File: src/rtl/ariane_pkg.sv
// ariane_pkg: shared dcache constants and the flush-walker state encoding.
//   DCACHE_NUM_SETS / DCACHE_NUM_WAYS : default dcache geometry (powers of two, >= 2)
//   flush_state_e                     : dcache_flush_walker FSM states
package ariane_pkg;

    localparam int unsigned DCACHE_NUM_SETS = 256;
    localparam int unsigned DCACHE_NUM_WAYS = 4;

    typedef enum logic [2:0] {
        FlushIdle,
        FlushRead,
        FlushCheck,
        FlushWb,
        FlushUpdate,
        FlushAck
    } flush_state_e;

endpackage

File: src/rtl/dcache_flush_walker.sv
// dcache_flush_walker: walks every (set, way) of the dcache on a flush request, writes back
// dirty lines, strobes a tag update for each handled line, then acks the flush.
//
// Ports
//   clk_i, rst_ni               : clock, asynchronous active-low reset
//   flush_i                     : flush request, sampled only while idle
//   flush_ack_o                 : one-cycle pulse once the whole cache has been walked
//   busy_o                      : high in every state except idle
//   tag_req_o                   : tag read strobe for (set_o, way_o)
//   set_o, way_o                : current line index
//   tag_valid_i, tag_dirty_i    : line state, one cycle after tag_req_o
//   wb_valid_o, wb_ready_i      : writeback handshake for (set_o, way_o)
//   upd_o                       : one-cycle tag update strobe for (set_o, way_o)
//
// Build option: DCACHE_FLUSH_INVALIDATE_EN
//   defined   : upd_o clears valid and dirty; valid clean lines also get an update
//   undefined : upd_o clears dirty only; clean lines are skipped
module dcache_flush_walker
    import ariane_pkg::*;
#(
    parameter int unsigned NUM_SETS = DCACHE_NUM_SETS,
    parameter int unsigned NUM_WAYS = DCACHE_NUM_WAYS
) (
    input  logic                        clk_i,
    input  logic                        rst_ni,
    input  logic                        flush_i,
    output logic                        flush_ack_o,
    output logic                        busy_o,
    output logic                        tag_req_o,
    output logic [$clog2(NUM_SETS)-1:0] set_o,
    output logic [$clog2(NUM_WAYS)-1:0] way_o,
    input  logic                        tag_valid_i,
    input  logic                        tag_dirty_i,
    output logic                        wb_valid_o,
    input  logic                        wb_ready_i,
    output logic                        upd_o
);

    localparam int unsigned SetW = $clog2(NUM_SETS);
    localparam int unsigned WayW = $clog2(NUM_WAYS);
    localparam logic [SetW-1:0] LastSet = SetW'(NUM_SETS - 1);
    localparam logic [WayW-1:0] LastWay = WayW'(NUM_WAYS - 1);

`ifdef DCACHE_FLUSH_INVALIDATE_EN
    localparam bit CleanUpdate = 1'b1;
`else
    localparam bit CleanUpdate = 1'b0;
`endif

    flush_state_e    state_d, state_q;
    logic [SetW-1:0] set_d, set_q;
    logic [WayW-1:0] way_d, way_q;
    logic            advance;

    assign set_o = set_q;
    assign way_o = way_q;

    always_comb begin
        state_d     = state_q;
        set_d       = set_q;
        way_d       = way_q;
        advance     = 1'b0;
        tag_req_o   = 1'b0;
        wb_valid_o  = 1'b0;
        upd_o       = 1'b0;
        flush_ack_o = 1'b0;
        busy_o      = (state_q != FlushIdle);

        unique case (state_q)
            FlushIdle: begin
                if (flush_i) begin
                    state_d = FlushRead;
                    set_d   = '0;
                    way_d   = '0;
                end
            end
            FlushRead: begin
                tag_req_o = 1'b1;
                state_d   = FlushCheck;
            end
            FlushCheck: begin
                if (tag_valid_i && tag_dirty_i) begin
                    state_d = FlushWb;
                end else if (tag_valid_i && CleanUpdate) begin
                    state_d = FlushUpdate;
                end else begin
                    advance = 1'b1;
                end
            end
            FlushWb: begin
                // Request stays up with a stable index until the writeback is accepted.
                wb_valid_o = 1'b1;
                if (wb_ready_i) begin
                    state_d = FlushUpdate;
                end
            end
            FlushUpdate: begin
                upd_o   = 1'b1;
                advance = 1'b1;
            end
            FlushAck: begin
                flush_ack_o = 1'b1;
                state_d     = FlushIdle;
            end
            default: state_d = FlushIdle;
        endcase

        // Way-major walk; both counters wrap naturally at their width, so after the last
        // line they are back at (0, 0) for the next flush.
        if (advance) begin
            way_d = way_q + WayW'(1);
            if (way_q == LastWay) begin
                set_d = set_q + SetW'(1);
            end
            state_d = (set_q == LastSet && way_q == LastWay) ? FlushAck : FlushRead;
        end
    end

    always_ff @(posedge clk_i or negedge rst_ni) begin
        if (!rst_ni) begin
            state_q <= FlushIdle;
            set_q   <= '0;
            way_q   <= '0;
        end else begin
            state_q <= state_d;
            set_q   <= set_d;
            way_q   <= way_d;
        end
    end

endmodule

File: config.mk
export PLATFORM = ihp-sg13g2
export DESIGN_NAME = dcache_flush_walker
export DESIGN_NICKNAME = d
export VERILOG_FILES = /design/src/rtl/ariane_pkg.sv /design/src/rtl/dcache_flush_walker.sv
export SDC_FILE = /design/constraint.sdc
export NUM_CORES = 1
export LEC_CHECK = 0
export ABC_AREA = 1
export BUFFER_PORTS_ARGS = -buffer_cell sg13g2_buf_4
export CAP_MARGIN = 20
export CORE_AREA = 18 18 81 84
export CTS_CLUSTER_SIZE = 7
export DETAILED_ROUTE_END_ITERATION = 6
export DIE_AREA = 0 0 99 102
export PLACE_DENSITY = 0.52
export SKIP_CTS_REPAIR_TIMING = 1
export SLEW_MARGIN = 10
export SYNTH_ARGS = -nofsm -noshare
export SYNTH_HDL_FRONTEND = slang
export SYNTH_SLANG_ARGS = --single-unit
File: constraint.sdc
create_clock -name clk_i -period 1.2 [get_ports clk_i]
set_clock_uncertainty 0.15 [all_clocks]
set_input_delay 0.3 -clock clk_i [delete_from_list [all_inputs] [get_ports clk_i]]
set_output_delay 0.3 -clock clk_i [all_outputs]
set_load 0.02 [all_outputs]
; ---- After elaboration in Yosys (flattened, before gate mapping)
; Index checks and enable logic that the tools add are counted.
[word_totals]
inputBits = 6
ff_bits = 13
out_inout_bits = 15
elab_cells = 43
[op_classes]
mux = 19
eq_ne = 11
n_addsub = 2
reduce_logical = 8
[op_table]
columns = cell, n
row1 = 8-bit 2-to-1 mux, 4
row2 = 3-bit 2-to-1 mux, 5
row3 = 3-bit one-hot mux with 5 select lines, 1
row4 = 3-bit != test (second input constant), 3
row5 = 8-bit by 1-bit adder with 8-bit output (second input constant), 1
row6 = 8-bit == test (second input constant), 1
row7 = 3-bit by 2-bit == test with 1-bit output (second input constant), 2
row8 = 3-bit == test (second input constant), 2
row9 = 2-bit 2-to-1 mux, 3
row10 = 1-bit 2-to-1 mux, 5
row11 = 4-bit AND reduction, 1
row12 = 2-bit nonzero test, 2
row13 = 3-bit by 1-bit == test with 1-bit output (second input constant), 1
row14 = 3-bit logical NOT, 1
row15 = 3-bit nonzero test, 1
row16 = 2-bit by 1-bit adder with 2-bit output (second input constant), 1
row17 = 2-bit == test (second input constant), 1
row18 = 1-bit logical AND, 2
row19 = 2-bit != test (second input constant), 1
row20 = 1-bit one-hot mux with 2 select lines, 1
row21 = 2-bit AND reduction, 1

; ---- Depth between registers and ports, before layout
[depth]
ltp_word = 5
depth_mapped = 9

; ---- Worst setup path after synthesis
; Ideal clock, no wire load.
[synth_timing]
kind = register to register
from = reg way_q[0] (netlist: way_o[0])
to = reg set_q[3] (netlist: set_o[3])
setup_slack_ps = 167
arrival_time_ps = 763
synth_period_minus_slack_ps = 1033
path_buffers = 0
setup_ps = 121
stages_incl_launch_ff = 7
cell_sequence = dfrbpq_1 > nand2_1 > nor3_2 > nand2_2 > nor2b_2 > nor2_1 > nor2_1
[synth_via]
elab_chain_cells = 3
[synth_lines]
columns = item, line_no
row1 = from (decl), dcache_flush_walker.sv:52  ; logic [WayW-1:0] way_d, way_q;
row2 = from (signal assigned), dcache_flush_walker.sv:127  ; way_q <= way_d;
row3 = 2-bit == test, dcache_flush_walker.sv:112  ; if (way_q == LastWay) begin
row4 = 8-bit 2-to-1 mux, dcache_flush_walker.sv:112
row5 = 8-bit 2-to-1 mux, dcache_flush_walker.sv:110  ; if (advance) begin
row6 = named net set_d[3], dcache_flush_walker.sv:51  ; logic [SetW-1:0] set_d, set_q;
row7 = to (signal assigned), dcache_flush_walker.sv:126  ; set_q <= set_d;
row8 = to (decl), dcache_flush_walker.sv:51
; The timed path passes the listed nets, and every way through them passes these cells.
; A chain may end at the register's enable or synchronous reset.

; ---- Worst setup path in the final report
[layout_timing]
from = reg state_q[2]
to = out wb_valid_o
[layout_via]
elab_chain_cells = 2
[layout_lines]
columns = item, line_no
row1 = from (decl), dcache_flush_walker.sv:50  ; flush_state_e state_d, state_q;
row2 = from (signal assigned), dcache_flush_walker.sv:121  ; state_q <= FlushIdle;
row3 = from (signal assigned), dcache_flush_walker.sv:125  ; state_q <= state_d;
row4 = 3-bit by 2-bit == test with 1-bit output, dcache_flush_walker.sv:69  ; unique case (state_q)
row5 = 1-bit 2-to-1 mux, dcache_flush_walker.sv:69
row6 = to (decl), dcache_flush_walker.sv:34  ; output logic wb_valid_o,
; No other way between the ends.

==> summary.md <==
| Metric | Value |
|---|---|
| Area Growth Syn to Fin | `39.0%` |
| Initial Util | `0.330` |
| Crit path arrival time | `about 740 ps` |
| CTS tree | `built` |
| Non-Filler Instances | `140` |
| H-tree levels | `1` |
| Fin crit period | `about 1200 ps` |
| Die area | `roughly 10000 µm²` |
| Wire per inst | `roughly 20 µm` |
| P_sw | `around 0.53 mW` |
| Largest family of logic cells by synthesized area | `simple AND/OR/NAND/NOR gates` |
| Worst-skew pair later-pin latency | `approximately 180 ps` |
| Internal | `about 1.1 mW` |
| CP max stage delay | `230 ps` |
| Power consumption | `~1.6 mW` |
| DRT antenna net count | `0` |
| Initial DRC count | `33` |
| Number of global-route vias before repair | `a little over 700` |
| Pin slew with the least headroom to its limit | `around 160 ps` |
| Mapped Cells | `97` |
| Clk sinks | `13` |
| GPL Wtd Cong | `0.460` |
| Worst rel slew slack | `0.936` |
| Boundary Pins | `21` |
| Final Hold Vio Count | `0` |
| Fmax | `approximately 0.84 GHz` |
| PortBufs | `20` |
| Post-route clock period utilization | `0.992` |
| MaxCap Viol Count | `0` |
| Max Slew Vio Count | `0` |
| Layout cell share with drive strength beyond 1 | `0.336` |
| Xor/xnor share of the synthesized area | `0` |
| Crit-path leading delay family | `flip-flops` |
| Most frequent cells in the layout | `buf_4, buf_1, nand2_1` |
| Fillers | `between 200 and 300` |
| Drt first pass iters | `4` |
| All-Layer GR Usage | `0.0385` |
| Initial antenna violation count | `0` |
| Setup-failing EPs final | `0` |
| TAP cells | `0` |
| Hold Path Class | `in2async` |
| Post-synthesis mux area share | `0` |
| Sequential share of power | `0.484` |
| Commonest non-fill, non-tap cell in the layout | `buf_4` |
| Global route overflow | `0` |
| Largest net degree at the start of global routing | `8` |
| Std-Cell Rows | `17` |
| Req. time, crit path | `between 700 and 800 ps` |
| Synth Cell Area | `about 1300 µm²` |
| Pwr Density | `a little under 900 nW/µm²` |
| Area share of and/or/nand/nor cells after synthesis | `0.371` |
| Post-layout nets | `roughly 150` |
| CTS buffer count | `3` |
| Compound-gate portion of the synthesized area | `0.0822` |
| Die X | `about 100 µm` |
| Worst Path Max Fanout | `6` |
| Total number of vias | `778` |
| Crit. End Element | `output pin` |
| Flops & latches, synth | `13` |
| Worst setup SP type | `flip-flop` |
| Final WL | `approximately 2800 µm` |
| Detailed Place HPWL | `between 2000 and 2500 µm` |
| WP buf/inv | `3` |
| Drt via density | `between 5 and 6` |
| Unrepaired setup endpoints after global routing | `true` |
| First-pass GRT wire length | `between 4000 and 5000 µm` |
| Number of max-fanout violations in the final report | `0` |
| Combinational share of power | `0.425` |
| Clock group share of total power | `0.091` |
| Crit-path cells | `buf_1 -> nor2_2 -> nand2_2 -> inv_2 -> buf_8` |
| Synth warnings | `1` |
| Leak pwr | `approximately 140 nW` |
| Placed Cells | `122` |
| Drc violations | `0` |
| Syn Nets | `just over 100` |
| Critical path's slowest cell | `dfrbpq_2` |
| Register area share after synthesis | `0.481` |
| Clk slew on worst S/H paths | `~80 ps` |
| Crit Path Class | `reg2out` |
| Die height | `slightly above 100 µm` |
| Syn Area/Cell | `approximately 14 µm²` |
| Worst VDD drop | `between 0.005 and 0.006 V` |
| Distinct cell type count after synthesis | `17` |
| # diodes | `0` |
| Max clock buf depth | `2` |
| Core area | `4010 µm²` |
| CTS root buf | `buf_2` |
| Sw Share | `0.330` |
| Status | `finished clean` |
-- worst reg2reg max path, stage delays in order, from the launching register on --
cell and delay, ps:
dfrbpq_2 230, buf_1 80, nor2_2 70, nand2_2 70, buf_1 70, buf_1 70
buf_1 60, buf_1 60, buf_1 70, buf_1 70, a21oi_1 70
-- metrics by stage --
stage | setup TNS [ps] | hold slack (ps) | setup slack [ps] | utilization | instance area, µm²
floorplan | 0 | 193 | 167 | - | 1320
global placement | 0 | 161 | 86.3 | 0.413 | 1650
detailed placement | 0 | 166 | 66.6 | 0.413 | 1650
CTS | -109 | 168 | -33.8 | 0.421 | 1690
global route | -176 | 161 | -49.0 | 0.459 | 1840
finish | 0 | 176 | 9.82 | 0.459 | 1840
-- logic make-up after synthesis --
logic type	Yosys count
flip-flops	13
buffers and inverters	15
AO/OA/AOI/OAI	12
AND/OR/NAND/NOR	57
-- layout make-up --
class / count / area [µm²] / area share
flip-flops and latches: 13 / 644 / 0.350
multi-input cells: 69 / 622 / 0.338
repair buffers: 39 / 450 / 0.244
inverters: 15 / 92.5 / 0.0502
clock buffers: 3 / 27.2 / 0.0148
clock inverters: 1 / 5.44 / 0.00296
-- cells in the mapped netlist (all sizes together) --
cell type	n	area [µm²]
nand2	22	171
inv	15	87.1
nor2	15	120
dfrbpq	13	637
nand3	8	72.6
a21oi	7	63.5
o21ai	5	45.4
nand2b	4	36.3
nor2b	3	34.5
nor3	3	34.5
and3	1	12.7
nand4	1	10.9
-- registers in the layout, summed over array words and instances (netlist names) --
register and count:
set_o 8, way_o 2, state_q 3
-- layer usage --
layer / wire length, µm / GRT usage / up-vias
Metal2: 1560 / 0.0945 / 348
Metal3: 1190 / 0.0624 / 28
Metal5: 0 / 0 / -
Metal4: 97 / 0 / 0
Metal1: - / - / 402
-- power groups by stage --
stage	clock network (mW)	registers, mW	logic (mW)
finish	0.147	0.782	0.686
global route	0.171	0.790	0.762
CTS	0.154	0.772	0.561
detailed placement	0	0.787	0.556
global placement	0	0.785	0.553
floorplan	0	0.804	0.290
-- path summary, 6_finish.rpt --
check,startpoint,endpoint,slack (ps),cells past startpoint
worst max-delay path,state_q[2]$_DFFE_PN0P_,wb_valid_o,10,5
worst min-delay path,rst_ni,set_o[5]$_DFF_PN0_,180,1
worst max register to register,state_q[2]$_DFFE_PN0P_,state_q[2]$_DFFE_PN0P_,20,10
worst min register to register,set_o[5]$_DFF_PN0_,set_o[5]$_DFF_PN0_,190,2
max in group asynchronous,rst_ni,way_o[0]$_DFFE_PN0P_,540,2
min in group clk_i,set_o[5]$_DFF_PN0_,set_o[5]$_DFF_PN0_,190,2
Note: power is estimated with default switching activity, not from simulation.
